[config.mk]
export PLATFORM = asap7
export DESIGN_NAME = guess_round_ctrl_flat
export DESIGN_NICKNAME = d
export VERILOG_FILES = /design/src/rtl/guess_round_ctrl_if.sv /design/src/rtl/guess_round_ctrl.sv /design/src/flat_wrapper.sv
export SDC_FILE = /design/constraint.sdc
export NUM_CORES = 1
export LEC_CHECK = 0
export BUFFER_PORTS_ARGS = -buffer_cell BUFx2_ASAP7_75t_R
export CAP_MARGIN = 15
export CELL_PAD_IN_SITES_DETAIL_PLACEMENT = 0
export CELL_PAD_IN_SITES_GLOBAL_PLACEMENT = 2
export CORE_MARGIN = 1.2
export CORE_UTILIZATION = 39
export CORNER = TC
export DETAILED_ROUTE_END_ITERATION = 7
export MAX_ROUTING_LAYER = M5
export PLACE_DENSITY = 0.91
export SYNTH_ARGS = -nofsm -noshare
export SYNTH_HDL_FRONTEND = slang
export SYNTH_SLANG_ARGS = --single-unit
[constraint.sdc]
# times in ps, capacitances in fF
create_clock -name clk -period 530 [get_ports clk]
set_clock_uncertainty 5 [all_clocks]
set_input_delay 79.5 -clock clk [delete_from_list [all_inputs] [get_ports clk]]
set_output_delay 79.5 -clock clk [all_outputs]
set_load 10 [all_outputs]
[src/rtl/guess_round_ctrl_if.sv]
// Handshake and result bundle between player input logic, the round
// sequencer and the score display.
interface guess_round_ctrl_if #(
    parameter int N      = 8,
    parameter int ROUNDS = 5
);
    localparam int RW = $clog2(ROUNDS + 1);

    logic                  tgt_load;
    logic [N-1:0]          tgt_num;
    logic                  p1_valid;
    logic [N-1:0]          p1_num;
    logic                  p1_ready;
    logic                  p2_valid;
    logic [N-1:0]          p2_num;
    logic                  p2_ready;
    logic                  busy;
    logic                  res_valid;
    logic [1:0]            Correct_gues;
    logic [2*ROUNDS-1:0]   Out_cr;
    logic [RW-1:0]         round_idx;
    logic                  game_done;
    logic [1:0]            winner;

    modport master (
        output tgt_load, tgt_num, p1_valid, p1_num, p2_valid, p2_num,
        input  p1_ready, p2_ready, busy, res_valid, Correct_gues, Out_cr,
               round_idx, game_done, winner
    );

    modport slave (
        input  tgt_load, tgt_num, p1_valid, p1_num, p2_valid, p2_num,
        output p1_ready, p2_ready, busy, res_valid, Correct_gues, Out_cr,
               round_idx, game_done, winner
    );
endinterface

[src/rtl/guess_round_ctrl.sv]
// Two-player guessing-game round sequencer: collects both guesses, scores them
// bit-serially against the target, keeps per-round history and picks a winner.
module guess_round_ctrl #(
    parameter int N      = 8,
    parameter int ROUNDS = 5
) (
    input  logic              clk,
    input  logic              rst_n,
    guess_round_ctrl_if.slave bus
);
    localparam int CW = $clog2(N + 1);
    localparam int KW = (N > 1) ? $clog2(N) : 1;
    localparam int RW = $clog2(ROUNDS + 1);

    typedef enum logic [1:0] {
        IDLE    = 2'd0,
        COLLECT = 2'd1,
        SCORE   = 2'd2,
        DONE    = 2'd3
    } state_t;

    state_t              state_q, state_d;
    logic [N-1:0]        tgt_q, tgt_d;
    logic [N-1:0]        g1_q, g1_d;
    logic [N-1:0]        g2_q, g2_d;
    logic                got1_q, got1_d;
    logic                got2_q, got2_d;
    logic [KW-1:0]       k_q, k_d;
    logic [CW-1:0]       c1_q, c1_d;
    logic [CW-1:0]       c2_q, c2_d;
    logic [RW-1:0]       t1_q, t1_d;
    logic [RW-1:0]       t2_q, t2_d;
    logic [RW-1:0]       round_q, round_d;
    logic [2*ROUNDS-1:0] out_cr_q, out_cr_d;
    logic [1:0]          correct_q, correct_d;
    logic                res_valid_q, res_valid_d;

    logic                p1_ready, p2_ready;
    logic                acc1, acc2;
    logic [CW-1:0]       c1_inc, c2_inc;
    logic [RW-1:0]       round_inc;
    logic [ROUNDS-1:0]   hist_sel;

    // Ready comes only from registered state, never from valid.
    assign p1_ready = (state_q == COLLECT) && !got1_q;
    assign p2_ready = (state_q == COLLECT) && !got2_q;
    assign acc1     = bus.p1_valid && p1_ready;
    assign acc2     = bus.p2_valid && p2_ready;

    assign c1_inc    = c1_q + CW'(g1_q[k_q] == tgt_q[k_q]);
    assign c2_inc    = c2_q + CW'(g2_q[k_q] == tgt_q[k_q]);
    assign round_inc = round_q + 1'b1;

    generate
        for (genvar gi = 0; gi < ROUNDS; gi++) begin : g_hist_sel
            assign hist_sel[gi] = (round_q == RW'(gi));
        end
    endgenerate

    always_comb begin
        state_d     = state_q;
        tgt_d       = tgt_q;
        g1_d        = g1_q;
        g2_d        = g2_q;
        got1_d      = got1_q;
        got2_d      = got2_q;
        k_d         = k_q;
        c1_d        = c1_q;
        c2_d        = c2_q;
        t1_d        = t1_q;
        t2_d        = t2_q;
        round_d     = round_q;
        out_cr_d    = out_cr_q;
        correct_d   = correct_q;
        res_valid_d = 1'b0;

        case (state_q)
            IDLE, DONE: begin
                if (bus.tgt_load) begin
                    tgt_d    = bus.tgt_num;
                    out_cr_d = '0;
                    round_d  = '0;
                    t1_d     = '0;
                    t2_d     = '0;
                    got1_d   = 1'b0;
                    got2_d   = 1'b0;
                    state_d  = COLLECT;
                end
            end
            COLLECT: begin
                if (acc1) begin
                    g1_d   = bus.p1_num;
                    got1_d = 1'b1;
                end
                if (acc2) begin
                    g2_d   = bus.p2_num;
                    got2_d = 1'b1;
                end
                if ((got1_q || acc1) && (got2_q || acc2)) begin
                    k_d     = '0;
                    c1_d    = '0;
                    c2_d    = '0;
                    state_d = SCORE;
                end
            end
            SCORE: begin
                c1_d = c1_inc;
                c2_d = c2_inc;
                k_d  = k_q + 1'b1;
                if (k_q == KW'(N - 1)) begin
                    correct_d = {c2_inc == CW'(N), c1_inc == CW'(N)};
                    for (int r = 0; r < ROUNDS; r++) begin
                        if (hist_sel[r]) begin
                            out_cr_d[2*r]   = (c1_inc >= c2_inc);
                            out_cr_d[2*r+1] = (c1_inc <= c2_inc);
                        end
                    end
                    if (c1_inc > c2_inc) t1_d = t1_q + 1'b1;
                    if (c2_inc > c1_inc) t2_d = t2_q + 1'b1;
                    round_d     = round_inc;
                    res_valid_d = 1'b1;
                    got1_d      = 1'b0;
                    got2_d      = 1'b0;
                    state_d     = (round_inc == RW'(ROUNDS)) ? DONE : COLLECT;
                end
            end
            default: state_d = IDLE;
        endcase
    end

    always_ff @(posedge clk or negedge rst_n) begin
        if (!rst_n) begin
            state_q     <= IDLE;
            tgt_q       <= '0;
            g1_q        <= '0;
            g2_q        <= '0;
            got1_q      <= 1'b0;
            got2_q      <= 1'b0;
            k_q         <= '0;
            c1_q        <= '0;
            c2_q        <= '0;
            t1_q        <= '0;
            t2_q        <= '0;
            round_q     <= '0;
            out_cr_q    <= '0;
            correct_q   <= '0;
            res_valid_q <= 1'b0;
        end else begin
            state_q     <= state_d;
            tgt_q       <= tgt_d;
            g1_q        <= g1_d;
            g2_q        <= g2_d;
            got1_q      <= got1_d;
            got2_q      <= got2_d;
            k_q         <= k_d;
            c1_q        <= c1_d;
            c2_q        <= c2_d;
            t1_q        <= t1_d;
            t2_q        <= t2_d;
            round_q     <= round_d;
            out_cr_q    <= out_cr_d;
            correct_q   <= correct_d;
            res_valid_q <= res_valid_d;
        end
    end

    assign bus.p1_ready     = p1_ready;
    assign bus.p2_ready     = p2_ready;
    assign bus.busy         = (state_q == SCORE);
    assign bus.game_done    = (state_q == DONE);
    assign bus.res_valid    = res_valid_q;
    assign bus.Correct_gues = correct_q;
    assign bus.Out_cr       = out_cr_q;
    assign bus.round_idx    = round_q;
    assign bus.winner       = (state_q != DONE) ? 2'b00 :
                              (t1_q > t2_q)     ? 2'b01 :
                              (t2_q > t1_q)     ? 2'b10 : 2'b11;
endmodule

[src/flat_wrapper.sv]
// flat-port wrapper written by rule: the top's interface ports become plain ports
module guess_round_ctrl_flat 
#(
    parameter int N      = 8,
    parameter int ROUNDS = 5
)
  (clk, rst_n, bus_tgt_load, bus_tgt_num, bus_p1_valid, bus_p1_num, bus_p2_valid, bus_p2_num, bus_p1_ready, bus_p2_ready, bus_busy, bus_res_valid, bus_Correct_gues, bus_Out_cr, bus_round_idx, bus_game_done, bus_winner);
  guess_round_ctrl_if #(.N(N), .ROUNDS(ROUNDS)) bus_i ();
  input  logic clk;
  input  logic rst_n;
  input wire logic [$bits(bus_i.tgt_load)-1:0] bus_tgt_load;
  input wire logic [$bits(bus_i.tgt_num)-1:0] bus_tgt_num;
  input wire logic [$bits(bus_i.p1_valid)-1:0] bus_p1_valid;
  input wire logic [$bits(bus_i.p1_num)-1:0] bus_p1_num;
  input wire logic [$bits(bus_i.p2_valid)-1:0] bus_p2_valid;
  input wire logic [$bits(bus_i.p2_num)-1:0] bus_p2_num;
  output wire logic [$bits(bus_i.p1_ready)-1:0] bus_p1_ready;
  output wire logic [$bits(bus_i.p2_ready)-1:0] bus_p2_ready;
  output wire logic [$bits(bus_i.busy)-1:0] bus_busy;
  output wire logic [$bits(bus_i.res_valid)-1:0] bus_res_valid;
  output wire logic [$bits(bus_i.Correct_gues)-1:0] bus_Correct_gues;
  output wire logic [$bits(bus_i.Out_cr)-1:0] bus_Out_cr;
  output wire logic [$bits(bus_i.round_idx)-1:0] bus_round_idx;
  output wire logic [$bits(bus_i.game_done)-1:0] bus_game_done;
  output wire logic [$bits(bus_i.winner)-1:0] bus_winner;
  assign bus_i.tgt_load = bus_tgt_load;
  assign bus_i.tgt_num = bus_tgt_num;
  assign bus_i.p1_valid = bus_p1_valid;
  assign bus_i.p1_num = bus_p1_num;
  assign bus_i.p2_valid = bus_p2_valid;
  assign bus_i.p2_num = bus_p2_num;
  assign bus_p1_ready = bus_i.p1_ready;
  assign bus_p2_ready = bus_i.p2_ready;
  assign bus_busy = bus_i.busy;
  assign bus_res_valid = bus_i.res_valid;
  assign bus_Correct_gues = bus_i.Correct_gues;
  assign bus_Out_cr = bus_i.Out_cr;
  assign bus_round_idx = bus_i.round_idx;
  assign bus_game_done = bus_i.game_done;
  assign bus_winner = bus_i.winner;
  guess_round_ctrl #(.N(N), .ROUNDS(ROUNDS)) u_core (.clk(clk), .rst_n(rst_n), .bus(bus_i));
endmodule
[asap7_excerpts/config.mk]
# Excerpt of asap7/config.mk
# A value set with ?= is a default, which the design's own settings replace.
export DONT_USE_CELLS          = *x1p*_ASAP7* *xp*_ASAP7*
export DONT_USE_CELLS          += SDF* ICG*
export MIN_ROUTING_LAYER       ?= M2
export MIN_CLK_ROUTING_LAYER   ?= M4
export MAX_ROUTING_LAYER       ?= M7
[asap7_excerpts/tech.lef]
# Excerpt of asap7/lef/asap7_tech_1x_201209.lef
LAYER M1
  TYPE ROUTING ;
  DIRECTION VERTICAL ;
  PITCH 0.036 ;
  WIDTH 0.018 ;
END M1
LAYER M2
  TYPE ROUTING ;
  DIRECTION HORIZONTAL ;
  WIDTH 0.018 ;
  PITCH 0.045 0.036 ;
END M2
LAYER M3
  TYPE ROUTING ;
  DIRECTION VERTICAL ;
  PITCH 0.036 ;
  WIDTH 0.018 ;
END M3
LAYER M4
  TYPE ROUTING ;
  DIRECTION HORIZONTAL ;
  PITCH 0.048 ;
  WIDTH 0.024 ;
END M4
LAYER M5
  TYPE ROUTING ;
  DIRECTION VERTICAL ;
  PITCH 0.048 ;
  WIDTH 0.024 ;
END M5
LAYER M6
  TYPE ROUTING ;
  DIRECTION HORIZONTAL ;
  PITCH 0.064 ;
  WIDTH 0.032 ;
END M6
LAYER M7
  TYPE ROUTING ;
  DIRECTION VERTICAL ;
  PITCH 0.064 ;
  WIDTH 0.032 ;
  TYPE ROUTING ;
  DIRECTION VERTICAL ;
END M7
# Excerpt of asap7/lef/asap7sc7p5t_28_R_1x_220121a.lef
SITE asap7sc7p5t
  CLASS CORE ;
  SIZE 0.054 BY 0.270 ;
END asap7sc7p5t
[asap7_excerpts/setRC.tcl]
# Excerpt of asap7/setRC.tcl
# kohm/um and fF/um, for estimates until the routed wires are extracted.
set_layer_rc -layer M2 -resistance 4.62311E-02 -capacitance 1.84542E-01
set_layer_rc -layer M3 -resistance 3.63251E-02 -capacitance 1.53955E-01
set_layer_rc -layer M4 -resistance 2.03083E-02 -capacitance 1.89434E-01
set_layer_rc -layer M5 -resistance 1.93005E-02 -capacitance 1.71593E-01
set_layer_rc -layer M6 -resistance 1.18619E-02 -capacitance 1.76146E-01
set_layer_rc -layer M7 -resistance 1.25311E-02 -capacitance 1.47030E-01
set_wire_rc -signal -resistance 3.23151E-02 -capacitance 1.73323E-01
set_wire_rc -clock -resistance 5.13971E-02 -capacitance 1.44549E-01
[asap7_excerpts/cells.lib]
/* Excerpt of the cell library that the flow read, with its values unchanged. Cells: for some kinds
   of gate, the type with the most total area after synthesis of run 1. Some cells of the worst
   setup path after synthesis of run 1 are included. Some of that path's arcs have their delay
   table, in full. Units and nominal conditions, the same in each file, are given once. Other cells,
   attributes and tables are omitted. */
/* asap7/lib/NLDM/asap7sc7p5t_AO_RVT_TT_nldm_211120.lib.gz */
library (asap7sc7p5t_AO_RVT_TT_nldm_211120) {
  delay_model : table_lookup;
  capacitive_load_unit (1,ff);
  leakage_power_unit : "1pW";
  time_unit : "1ps";
  voltage_unit : "1V";
  nom_temperature : 25;
  nom_voltage : 0.7;
  operating_conditions (PVT_0P7V_25C) {
    process : 1;
    temperature : 25;
    voltage : 0.7;
  }
  cell (AO21x1_ASAP7_75t_R) {
    area : 0.08748;
    leakage_power () {
      value : 121.333;
    }
    pin (Y) {
      direction : output;
      function : "(A1 * A2) + (B)";
      max_capacitance : 46.08;
    }
    pin (A1) {
      direction : input;
      capacitance : 0.556025;
    }
    pin (A2) {
      direction : input;
      capacitance : 0.57002;
    }
    pin (B) {
      direction : input;
      capacitance : 0.570737;
    }
  }
}
/* asap7/lib/NLDM/asap7sc7p5t_INVBUF_RVT_TT_nldm_220122.lib.gz */
library (asap7sc7p5t_INVBUF_RVT_TT_nldm_211120) {
  cell (INVx1_ASAP7_75t_R) {
    area : 0.04374;
    leakage_power () {
      value : 51.1588;
    }
    pin (Y) {
      direction : output;
      function : "!A";
      max_capacitance : 46.08;
    }
    pin (A) {
      direction : input;
      capacitance : 0.619928;
    }
  }
}
/* asap7/lib/NLDM/asap7sc7p5t_OA_RVT_TT_nldm_211120.lib.gz */
library (asap7sc7p5t_OA_RVT_TT_nldm_211120) {
  cell (OA21x2_ASAP7_75t_R) {
    area : 0.10206;
    leakage_power () {
      value : 177.822;
    }
    pin (Y) {
      direction : output;
      function : "(A1 * B) + (A2 * B)";
      max_capacitance : 92.16;
    }
    pin (A1) {
      direction : input;
      capacitance : 0.554684;
    }
    pin (A2) {
      direction : input;
      capacitance : 0.584891;
    }
    pin (B) {
      direction : input;
      capacitance : 0.572654;
    }
  }
}
/* asap7/lib/NLDM/asap7sc7p5t_SEQ_RVT_TT_nldm_220123.lib */
library (asap7sc7p5t_SEQ_RVT_TT_nldm_220123) {
  cell (DFFASRHQNx1_ASAP7_75t_R) {
    area : 0.37908;
    leakage_power () {
      value : 288.555;
    }
    pin (QN) {
      direction : output;
      function : "IQN";
      max_capacitance : 46.08;
    }
    pin (CLK) {
      direction : input;
      capacitance : 0.462899;
    }
    pin (D) {
      direction : input;
      capacitance : 0.561679;
    }
    pin (RESETN) {
      direction : input;
      capacitance : 0.73979;
    }
    pin (SETN) {
      direction : input;
      capacitance : 1.07945;
    }
    ff (IQN,IQNN) {
      clear : "!SETN";
      clocked_on : "CLK";
      next_state : "!D";
      preset : "!RESETN";
    }
  }
}
/* asap7/lib/NLDM/asap7sc7p5t_SIMPLE_RVT_TT_nldm_211120.lib.gz */
library (asap7sc7p5t_SIMPLE_RVT_TT_nldm_211120) {
  lu_table_template (delay_template_7x7_x1) {
    variable_1 : input_net_transition;
    variable_2 : total_output_net_capacitance;
  }
  cell (AND3x2_ASAP7_75t_R) {
    area : 0.10206;
    pin (Y) {
      direction : output;
      function : "(A * B * C)";
      max_capacitance : 92.16;
      timing () {
        related_pin : "B";
        timing_sense : positive_unate;
        timing_type : combinational;
        cell_rise (delay_template_7x7_x1) {
          index_1 ("5, 10, 20, 40, 80, 160, 320");
          index_2 ("1.44, 2.88, 5.76, 11.52, 23.04, 46.08, 92.16");
          values ( \
            "27.904, 32.1262, 39.1463, 51.4735, 74.7174, 120.482, 211.726", \
            "29.0595, 33.2905, 40.3121, 52.6386, 75.8912, 121.662, 212.906", \
            "31.3807, 35.5937, 42.6091, 54.9426, 78.1903, 123.965, 215.21", \
            "35.785, 40.0174, 47.0362, 59.3252, 82.5819, 128.347, 219.592", \
            "42.7308, 47.1305, 54.3106, 66.9038, 90.23, 136.007, 227.258", \
            "52.5649, 57.1398, 64.5052, 77.1534, 100.608, 146.65, 237.858", \
            "66.2112, 71.3897, 79.162, 92.08, 115.594, 161.449, 252.999" \
          );
        }
      }
    }
    pin (A) {
      direction : input;
      capacitance : 0.590458;
    }
    pin (B) {
      direction : input;
      capacitance : 0.550805;
    }
    pin (C) {
      direction : input;
      capacitance : 0.584114;
    }
  }
  cell (NAND2x1_ASAP7_75t_R) {
    area : 0.08748;
    leakage_power () {
      value : 91.2355;
    }
    pin (Y) {
      direction : output;
      function : "(!A) + (!B)";
      max_capacitance : 46.08;
    }
    pin (A) {
      direction : input;
      capacitance : 0.990183;
    }
    pin (B) {
      direction : input;
      capacitance : 0.990331;
    }
  }
  cell (OR4x1_ASAP7_75t_R) {
    area : 0.10206;
    pin (Y) {
      direction : output;
      function : "(A) + (B) + (C) + (D)";
      max_capacitance : 46.08;
      timing () {
        related_pin : "D";
        timing_sense : positive_unate;
        timing_type : combinational;
        cell_fall (delay_template_7x7_x1) {
          index_1 ("5, 10, 20, 40, 80, 160, 320");
          index_2 ("0.72, 1.44, 2.88, 5.76, 11.52, 23.04, 46.08");
          values ( \
            "36.674, 40.7448, 47.3437, 58.3922, 78.1093, 115.792, 190.54", \
            "37.6846, 41.7428, 48.3407, 59.393, 79.099, 116.809, 191.546", \
            "39.549, 43.6281, 50.2253, 61.2706, 80.98, 118.685, 193.412", \
            "42.9612, 47.0284, 53.5922, 64.6341, 84.3385, 122.039, 196.768", \
            "47.8582, 52.0525, 58.8766, 70.0989, 89.9795, 127.712, 202.461", \
            "54.7942, 59.236, 66.3184, 77.8726, 98.0583, 136.125, 210.858", \
            "65.7483, 70.5089, 78.165, 90.1969, 110.737, 148.931, 224.166" \
          );
        }
      }
    }
    pin (A) {
      direction : input;
      capacitance : 0.596175;
    }
    pin (B) {
      direction : input;
      capacitance : 0.551855;
    }
    pin (C) {
      direction : input;
      capacitance : 0.547777;
    }
    pin (D) {
      direction : input;
      capacitance : 0.567232;
    }
  }
}
## The excerpt's cells in the synthesized netlist of run 1

Cells by type:

| cell type | number | area (um^2) |
|---|---|---|
| DFFASRHQNx1 | 61 | 23.124 |
| NAND2x1 | 35 | 3.062 |
| AO21x1 | 33 | 2.887 |
| OA21x2 | 25 | 2.552 |
| INVx1 | 48 | 2.100 |
| OR4x1 | 5 | 0.510 |
| AND3x2 | 1 | 0.102 |
| types not in the excerpt (27) | 154 | 17.190 |
| total | 362 | 51.526 |

## Worst setup path after synthesis of run 1, arc by arc

OpenSTA, ideal clock, no wires.

| start of the path | value |
|---|---|
| kind | reg-to-reg |
| clock arrival at the launching flip-flop | 0.0 ps |

Arcs:

| cell type | arc | edge in and out | input slew (ps) | load (fF) | arc delay (ps) | output arrival (ps) |
|---|---|---|---|---|---|---|
| DFFASRHQNx1 | CLK->QN | rise->rise | 0.0 | 2.87 | 63.2 | 63.2 |
| INVx1 | A->Y | rise->fall | 39.3 | 3.01 | 24.8 | 88.1 |
| AND2x2 | B->Y | fall->fall | 28.4 | 1.35 | 26.9 | 115.0 |
| OA211x2 | B->Y | fall->fall | 10.0 | 0.55 | 34.3 | 149.3 |
| OR4x1 | C->Y | fall->fall | 12.5 | 1.52 | 42.0 | 191.3 |
| XNOR2x1 | B->Y | fall->rise | 19.7 | 3.58 | 25.5 | 216.7 |
| AND3x2 | B->Y | rise->rise | 38.7 | 5.35 | 45.8 | 262.5 |
| XNOR2x1 | B->Y | rise->rise | 31.6 | 3.56 | 32.2 | 294.7 |
| XNOR2x2 | B->Y | rise->fall | 43.6 | 2.22 | 44.6 | 339.3 |
| AO31x2 | A1->Y | fall->fall | 14.7 | 5.01 | 27.5 | 366.8 |
| OR4x1 | D->Y | fall->fall | 20.8 | 1.25 | 42.7 | 409.5 |
| OAI21x1 | B->Y | fall->rise | 17.9 | 0.56 | 9.1 | 418.6 |

| end of the path | value |
|---|---|
| arrival | 418.6 ps |
| data required time | 497.1 ps |
| path slack | 78.5 ps |

==> results.py, run 1 <==
metrics = {
    "worst_hold_path": {
        "hold_class": "input port to asynchronous set/reset pin",
    },
    "synth": {
        "synthCells": 362,
        "synth_area_leaders": "DFFASRHQNx1 (45%), NAND2x1 (5.9%), AO21x1 (5.6%)",
        "synth_cell_type_count": 34,
        "netlist_area_um2": 51.5,
        "synth_compound_area_frac": 0.240,
        "ys_seq_elements": 61,
        "synthAdderAreaFrac": 0.0178,
        "yosys.area.top_type": "DFFASRHQNx1",
        "synth_seq_area_share": 0.449,
        "postSynthAreaPerCell_um2": 0.142,
        "synthSimpleGateAreaFrac": 0.173,
        "yosysWarnings": 1,
        "synth_xor_area_frac": 0.0509,
        "synth_comb_area_leader": "compound AO/OA/AOI/OAI gates",
        "synth_top_area_frac": 0.449,
    },
    "cts": {
        "cts_tree": "done",
        "postCtsHoldBufs": 0,
        "path_clk_slew_ps": 20,
        "cts_root_buf": "BUFx4",
        "ctsResizeCount": 0,
        "max-clock-path-buffers": 2,
        "clock_latency_ps": 62,
        "cts_sinks": 61,
        "cts.htree.levels": 3,
        "post-cts-setup-buffers": 0,
        "cts_buffers": 9,
    },
    "placed_design": {
        "place_inst": 543,
        "gp_congestion": 0.600,
        "pre_cts_slack_ps": 36.8,
        "io_buffers": 50,
        "hpwl_um": 715,
    },
    "global_route": {
        "grt_max_degree": 39,
        "grt_util_m4": 0.0245,
        "gr-max-usage-layer": "M2",
        "grt.m2_usage": 0.145,
        "grt_pass1_wl_um": 1570,
        "grt_usage": 0.0812,
        "grt_remaining_overflow": 0,
        "gr-usage-m3": 0.122,
        "grt_pass1_vias": 3270,
    },
    "sta": {
        "hold_violations": 0,
        "finalCritPeriodShare": 0.934,
        "worst_pin_slew_ps": 121,
        "max_freq_ghz": 2.02,
        "rsz0062_at_grt": "false",
        "fin_crit_ps": 495,
        "hold_ws_ps": 25.3,
        "setup_viol": 0,
        "slew_violations": 0,
        "postLayoutSetupSlackWorst_ps": 35.1,
        "fin_tns_setup_ps": 0,
        "slew_headroom": 0.621,
    },
    "power": {
        "ir_worst_vdd_mv": 3.52,
        "comb_power_share": 0.626,
        "seqPwrFrac": 0.258,
        "power_density_mw_per_mm2": 15300,
        "p_clk_frac": 0.117,
        "p_sw_mw": 0.421,
        "switching_share": 0.451,
        "p_leak_nw": 41.1,
        "p_int_mw": 0.512,
        "power_mw": 0.932,
    },
    "floorplan": {
        "initial_core_util": 0.397,
        "dieArea_um2": 193,
        "io_pins": 51,
        "rows": 42,
        "chipWidth_um": 13.9,
        "fp.dieH_um": 13.9,
        "core_area_um2": 130,
    },
    "critical_path": {
        "worstPathMaxFanout": 12,
        "cp-end-kind": "register",
        "critical_path_class": "register to register",
        "reg2reg_depth": 11,
        "critPathRequiredTime_ps": 566,
        "critPathLaunchType": "register",
        "cp.arrival_ps": 531,
    },
    "status": {
        "outcome": "finished, final reports clean",
    },
    "drt": {
        "wl_per_cell_um": 1.72,
        "routed_wl_um": 959,
        "num_vias": 3549,
        "route.detailed.drc": 0,
        "viasPerCell": 6.36,
        "drtPass1Iterations": 4,
        "drt-initial-drc-count": 92,
        "postRouteAntennaNets": 0,
    },
    "layout": {
        "final_cells": 558,
        "nets": 499,
        "syn2layout_area_growth_pct": 18.5,
        "fill_cells": 701,
        "seq_area_um2": 23.1,
        "antenna_cells": 0,
        "layout-drive-gt1-share": 0.312,
        "multi_input_comb_area_um2": 24.8,
    },
    "job": {
        "maxCapViolations": 0,
    },
}
==> worst max-delay path: stages, from the launching register on <==
cell and delay, ps:
DFFASRHQNx1 100, INVx1 27, AND2x2 30, OA211x2 35, OR4x1 41, XNOR2x1 27
AND3x2 47, XNOR2x1 33, XNOR2x2 45, AO31x2 29, OR4x1 44, OAI21x1 10
==> synth_stat cells (all sizes together) <==
library cell	instances
NOR2	21
OR4	5
OR2	5
OA31	1
OR3	6
AND2	12
OA21	25
AND4	1
AND5	1
AO31	2
TIEHI	1
DFFASRHQN	61
AO32	9
NAND2	35
OR5	1
MAJ	7
AOI22	3
AO221	2
XOR2	4
AO22	1
AND3	11
BUF	18
NOR3	1
INV	48
AO21	33
OA211	13
XNOR2	12
OAI22	4
AOI21	9
OAI21	10
==> logic make-up (layout without fill, tap and decap cells) <==
family,Yosys count,count (layout)
fa+ha+maj,7,7
simple gates,99,99
other cells,1,61
buf+inv,66,118
xor+xnor,16,16
flops,61,61
compound gates,112,112
==> layer usage <==
layer,part of all wire,routed length [um]
M7,0,0
M5,0.020,19
M4,0.064,61
M6,0,0
M2,0.43,411
M3,0.49,467
==> layout by cell type (no fill, tap or decap), drive strengths merged <==
cell type / count
BUF: 68
DFFASRHQN: 61
TIEHI: 61
INV: 50
NAND2: 35
AO21: 33
OA21: 25
NOR2: 21
OA211: 13
AND2: 12
XNOR2: 12
AND3: 11
OAI21: 10
AOI21: 9
AO32: 9
MAJ: 7
OR3: 6
OR4: 5
OR2: 5
OAI22: 4
XOR2: 4
AOI22: 3
AO221: 2
AO31: 2
AND4: 1
NOR3: 1
OA31: 1
OR5: 1
AO22: 1
AND5: 1
==> path summary, 6_finish.rpt <==
check                                                             from  slack [ps]                                      to
worst max-delay path                         u_core.k_q[2]$_DFFE_PN0P_          35              u_core.t2_q[1]$_DFFE_PN0P_
worst min-delay path                                             rst_n          25  u_core.bus.Correct_gues[1]$_DFFE_PN0P_
worst max register to register               u_core.k_q[2]$_DFFE_PN0P_          35              u_core.t2_q[1]$_DFFE_PN0P_
worst min register to register  u_core.bus.Correct_gues[1]$_DFFE_PN0P_          52  u_core.bus.Correct_gues[1]$_DFFE_PN0P_
max in group asynchronous                                        rst_n         387              u_core.g2_q[7]$_DFFE_PN0P_
min in group clk                                        bus_tgt_num[4]          31             u_core.tgt_q[4]$_DFFE_PN0P_
==> state kept, by name, summed over array words and instances, names as in the netlist, 3 cells and up <==
name	flops
u_core.tgt_q	8
u_core.k_q	3
u_core.bus.Out_cr	10
u_core.g1_q	8
u_core.t1_q	3
u_core.c1_q	4
u_core.g2_q	8
u_core.c2_q	4
u_core.t2_q	3
u_core.bus.round_idx	3
==> power by group through the flow <==
| stage | combinational [mW] | sequential (mW) | clock (mW) |
|---|---|---|---|
| finish | 0.583 | 0.240 | 0.109 |
| global route | 0.609 | 0.244 | 0.115 |
| CTS | 0.585 | 0.241 | 0.111 |
| detailed placement | 0.584 | 0.244 | 0 |
| global placement | 0.580 | 0.243 | 0 |
| floorplan | 0.538 | 0.231 | 0 |
==> metrics by stage <==
step,utilization,area (um2)
global placement,0.456,59.2
detailed placement,0.456,59.2
floorplan,-,54.2
finish,0.470,61.0
CTS,0.470,61.0
global route,0.470,61.0
==> cell type report <==
class | count | share of cell area
timing repair buffer | 55 | 0.0669
tap | 84 | 0.0401
sequential | 61 | 0.379
tie | 61 | 0.0437
clock inverter | 2 | 0.00263
multi-input combinational | 234 | 0.406
inverter | 48 | 0.0344
clock buffer | 13 | 0.0275
Note: power is estimated with default switching activity, not from simulation.
==> inputs of run 2 (changes only) <==
Settings changed: BUFFER_PORTS_ARGS -buffer_cell BUFx2_ASAP7_75t_R to default, CORE_UTILIZATION 39 to 43, DONT_BUFFER_PORTS from default to 1, PLACE_DENSITY 0.91 to 0.92.
==> results.py, run 2 (same netlist as run 1, synthesis figures left out) <==
metrics = {
    "floorplan": {
        "fp.dieH_um": 13.3,
        "io_pins": 51,
        "chipWidth_um": 13.3,
        "dieArea_um2": 178,
        "rows": 39,
        "core_area_um2": 114,
        "initial_core_util": 0.451,
    },
    "drt": {
        "route.detailed.drc": 0,
        "num_vias": 3335,
        "drtPass1Iterations": 4,
        "drt-m2-wl_um": 396,
        "drt-initial-drc-count": 77,
        "routed_wl_um": 953,
        "wl_per_cell_um": 1.88,
        "m4_wirelength_um": 65,
        "dr_wl_m3_um": 450,
        "viasPerCell": 6.59,
        "postRouteAntennaNets": 0,
    },
    "sta": {
        "max_freq_ghz": 2.04,
        "hold_violations": 0,
        "slew_headroom": 0.612,
        "fin_tns_setup_ps": 0,
        "rsz0062_at_grt": "false",
        "setup_viol": 0,
        "finalCritPeriodShare": 0.924,
        "fin_crit_ps": 490,
        "worst_pin_slew_ps": 124,
        "slew_violations": 0,
        "hold_ws_ps": 13.4,
    },
    "cts": {
        "cts_buffers": 9,
        "cts_root_buf": "BUFx4",
        "cts_sinks": 61,
        "clock_latency_ps": 62,
        "cts_tree": "done",
        "cts.htree.levels": 3,
        "post-cts-setup-buffers": 0,
        "max-clock-path-buffers": 2,
        "path_clk_slew_ps": 22,
    },
    "layout": {
        "layout-drive-gt1-share": 0.238,
        "fill_cells": 630,
        "nets": 452,
        "finalInstanceArea_um2": 57.5,
        "largest_register_ffs": 10,
        "antenna_cells": 0,
        "mostFrequentLayoutCells": "DFFASRHQNx1 (61), TIEHIx1 (61), INVx1 (48)",
        "syn2layout_area_growth_pct": 11.5,
        "final_cells": 506,
    },
    "placed_design": {
        "place_inst": 489,
        "io_buffers": 0,
        "hpwl_um": 709,
        "placed_cell_area_um2": 55.6,
        "gp_congestion": 0.608,
    },
    "job": {
        "maxCapViolations": 0,
    },
    "critical_path": {
        "critPathRequiredTime_ps": 569,
        "worstPathMaxFanout": 12,
        "cp-end-kind": "register",
        "crit_top_cell": "XNOR2x1",
        "cpMaxStageDelayCell": "DFFASRHQNx1",
        "critical_path_class": "register to register",
        "cp.arrival_ps": 528,
        "critical_path.max_stage_delay_ps": 97,
        "critPathLaunchType": "register",
        "crit_cells": 11,
        "reg2reg_depth": 11,
        "crit_chain": "INVx1 -> AND2x2 -> OA211x2 -> OR4x1 -> XNOR2x1 -> AND3x2 -> XNOR2x1 -> MAJx2 -> AO31x2 -> AND5x1 -> AO221x1",
        "cp_top_family": "simple AND/OR/NAND/NOR gates",
        "critPathBufInv": 1,
    },
    "global_route": {
        "grt_usage": 0.0875,
        "grt_pass1_vias": 3196,
        "grt_pass1_wl_um": 1560,
        "grt_max_degree": 62,
        "grt_remaining_overflow": 0,
    },
    "power": {
        "power_density_mw_per_mm2": 15900,
        "power_mw": 0.914,
        "ir_worst_vdd_mv": 6.40,
        "p_leak_nw": 37.2,
    },
    "status": {
        "outcome": "finished, final reports clean",
    },
    "worst_hold_path": {
        "hold_class": "input port to register",
        "worstHoldPathCells": 1,
    },
}
run 2: cell types whose count changed in the layout (fill, tap and decap cells not counted), sizes merged:
cell	before	now
BUF	68	20
INV	50	52
run 2: where the power goes:
group | leakage (nW) | internal [mW] | switching (mW)
registers | 10.1 | 0.194 | 0.0458
logic | 24.9 | 0.247 | 0.323
clock network | 2.12 | 0.0502 | 0.0540
total | 37.2 | 0.491 | 0.423
run 2: final timing paths:
kind	startpoint	end	slack [ps]
hold reg to reg	u_core.bus.Correct_gues[0]$_DFFE_PN0P_	u_core.bus.Correct_gues[0]$_DFFE_PN0P_	53
hold / removal	bus_tgt_num[4]	u_core.tgt_q[4]$_DFFE_PN0P_	13
setup / recovery	u_core.k_q[2]$_DFFE_PN0P_	u_core.t1_q[2]$_DFFE_PN0P_	40
min in group asynchronous	rst_n	u_core.c1_q[3]$_DFFE_PN0P_	17
max in group asynchronous	rst_n	u_core.g1_q[6]$_DFFE_PN0P_	467
setup reg to reg	u_core.k_q[2]$_DFFE_PN0P_	u_core.t1_q[2]$_DFFE_PN0P_	40
run 2: cell type report:
class | count | area [um2] | area share
clock buffers | 12 | 1.37 | 0.0238
tie cells | 61 | 2.67 | 0.0464
flip-flops and latches | 61 | 23.1 | 0.402
well taps | 78 | 2.27 | 0.0396
inverters | 48 | 2.10 | 0.0365
clock inverters | 4 | 0.365 | 0.00634
multi-input cells | 234 | 24.8 | 0.431
repair buffers | 8 | 0.787 | 0.0137
run 2: timing repair:
action                     in CTS  in global routing
setup endpoints to repair       0                  0
hold buffers                    1                  0
hold endpoints to repair       61                  0
run 2: metal layers:
metal  vias to the layer above  part of all wire  global-route usage
M1                        1278                 -                   -
M2                        1861              0.42               0.155
M3                         163              0.47               0.128
M4                          33             0.068              0.0209
M5                           0             0.042              0.0274
M6                           0                 0                   -
M7                           -                 0                   -
run 2: metrics by stage:
| step | worst slack, ps | utilization |
|---|---|---|
| CTS | 40.3 | 0.503 |
| global placement | 44.1 | 0.486 |
| finish | 40.4 | 0.503 |
| global route | 24.8 | 0.503 |
| floorplan | 78.5 | - |
| detailed placement | 38.9 | 0.486 |
==> inputs of run 3 (changes only) <==
--- a/config.mk
+++ b/config.mk
@@ -15,5 +15,5 @@
 export DONT_BUFFER_PORTS = 1
 export MAX_ROUTING_LAYER = M5
-export PLACE_DENSITY = 0.92
+export PLACE_DENSITY = 0.81
 export SYNTH_ARGS = -nofsm -noshare
 export SYNTH_HDL_FRONTEND = slang
==> constraint.sdc (replaced) <==
# times in ps, capacitances in fF
create_clock -name clk -period 530 [get_ports clk]
set_clock_uncertainty 5 [all_clocks]
set_input_delay 26.5 -clock clk [delete_from_list [all_inputs] [get_ports clk]]
set_output_delay 26.5 -clock clk [all_outputs]
set_load 10 [all_outputs]
==> results.py, run 3 (same netlist as run 1, synthesis figures left out) <==
metrics = {
    "status": {
        "outcome": "finished, final reports clean",
    },
    "sta": {
        "postLayoutSetupSlackWorst_ps": 53.5,
        "max_freq_ghz": 2.10,
        "setup_viol": 0,
        "finalCritPeriodShare": 0.899,
        "hold_ws_ps": 0.777,
        "fin_crit_ps": 476,
        "slew_headroom": 0.610,
        "hold_violations": 0,
        "worst_pin_slew_ps": 125,
        "slew_violations": 0,
        "fin_tns_setup_ps": 0,
        "rsz0062_at_grt": "false",
    },
    "layout": {
        "mostFrequentLayoutCells": "BUFx2 (80), DFFASRHQNx1 (61), TIEHIx1 (61)",
        "fin_util": 0.559,
        "layout-drive-gt1-share": 0.361,
        "final_cells": 588,
        "nets": 534,
        "layout_commonest_cell": "BUFx2",
        "largest_register_ffs": 10,
        "syn2layout_area_growth_pct": 24.0,
        "fill_cells": 653,
        "finalInstanceArea_um2": 63.9,
        "antenna_cells": 0,
    },
    "power": {
        "power_density_mw_per_mm2": 15300,
        "ir_worst_vdd_mv": 6.06,
        "power_mw": 0.975,
        "p_leak_nw": 44.0,
    },
    "job": {
        "maxCapViolations": 0,
    },
    "critical_path": {
        "critPathLaunchType": "register",
        "reg2reg_from": "u_core.k_q[2]$_DFFE_PN0P_",
        "cp.arrival_ps": 514,
        "worstPathMaxFanout": 9,
        "cp-end-kind": "register",
        "critPathRequiredTime_ps": 567,
        "critical_path.max_stage_delay_ps": 87,
        "crit_chain": "INVx1 -> AND2x2 -> OA211x2 -> OR4x1 -> XNOR2x1 -> AND3x2 -> XNOR2x1 -> XNOR2x2 -> AO31x2 -> OR4x1 -> OAI21x1",
        "cpMaxStageDelayCell": "DFFASRHQNx1",
        "crit_start": "u_core.k_q[2]$_DFFE_PN0P_",
        "critical_path_class": "register to register",
    },
    "drt": {
        "drt-m2-wl_um": 421,
        "postRouteAntennaNets": 0,
        "route.detailed.drc": 0,
        "wl_per_cell_um": 1.77,
        "routed_wl_um": 1040,
        "num_vias": 3747,
        "dr_wl_m3_um": 526,
        "viasPerCell": 6.37,
        "top_layer": "M5",
        "drt-initial-drc-count": 50,
        "m4_wirelength_um": 58,
        "drtPass1Iterations": 3,
    },
    "global_route": {
        "grt_remaining_overflow": 0,
        "grt_max_degree": 62,
        "grt_pass1_vias": 3515,
        "grt_pass1_wl_um": 1690,
        "grt_usage": 0.0958,
    },
    "worst_hold_path": {
        "hold_class": "input port to asynchronous set/reset pin",
    },
    "placed_design": {
        "pre_cts_slack_ps": 51.8,
        "gp_congestion": 0.617,
        "placed_cell_area_um2": 55.7,
        "hpwl_um": 716,
        "io_buffers": 0,
        "place_inst": 491,
    },
    "floorplan": {
        "chipWidth_um": 13.3,
        "io_pins": 51,
        "dieArea_um2": 178,
        "rows": 39,
        "initial_core_util": 0.451,
        "fp.dieH_um": 13.3,
        "core_area_um2": 114,
    },
    "cts": {
        "cts_tree": "done",
        "postCtsHoldBufs": 81,
        "clock_latency_ps": 62,
        "max-clock-path-buffers": 2,
        "cts_root_buf": "BUFx4",
        "post-cts-setup-buffers": 0,
        "cts.htree.levels": 3,
        "cts_buffers": 9,
        "path_clk_slew_ps": 21,
        "cts_sinks": 61,
    },
}
-- run 3: changes by cell type in the layout (fill, tap and decap cells not counted) --
cell	delta
BUFx10	+2
INVx3	-1
INVx6	-1
BUFx3	+2
INVx4	-1
BUFx2	+79
BUFx8	+2
-- run 3: worst max-delay path: cells and delay by family, from the launching register on --
kind	cells	cell delay (ps)
AO/OA/AOI/OAI	3	73
AND/OR/NAND/NOR	4	160
buffers and inverters	1	24
flip-flops	1	87
XOR/XNOR	3	106
-- run 3: per-layer routing --
metal / up-vias / GRT usage
M1: 1443 / -
M2: 2111 / 0.163
M3: 157 / 0.150
M4: 36 / 0.0193
M5: 0 / 0.0267
M6: 0 / -
M7: - / -
-- run 3: path summary, 6_finish.rpt --
path,to,slack (ps),cells after the start
worst max-delay path,u_core.t2_q[1]$_DFFE_PN0P_,54,11
worst min-delay path,u_core.tgt_q[2]$_DFFE_PN0P_,0.8,3
worst max register to register,u_core.t2_q[1]$_DFFE_PN0P_,54,11
worst min register to register,u_core.bus.Correct_gues[1]$_DFFE_PN0P_,51,1
max in group asynchronous,u_core.bus.Out_cr[7]$_DFFE_PN0P_,483,3
min in group clk,u_core.state_q[1]$_DFFE_PN0P_,5,4
-- run 3: cell type report --
type | count | area, um2 | area share
multi-input cells | 234 | 24.8 | 0.388
inverters | 48 | 2.10 | 0.0329
clock buffers | 15 | 1.95 | 0.0306
tie cells | 61 | 2.67 | 0.0418
well taps | 78 | 2.27 | 0.0356
repair buffers | 90 | 6.90 | 0.108
clock inverters | 1 | 0.0875 | 0.00137
flip-flops and latches | 61 | 23.1 | 0.362
-- run 3: where the power goes --
part	total [mW]	internal, mW	switching, mW	leakage, nW
Clock	0.119	0.0692	0.0501	2.64
Sequential	0.240	0.194	0.0457	10.1
Combinational	0.615	0.279	0.337	31.2
Total	0.975	0.542	0.432	44.0
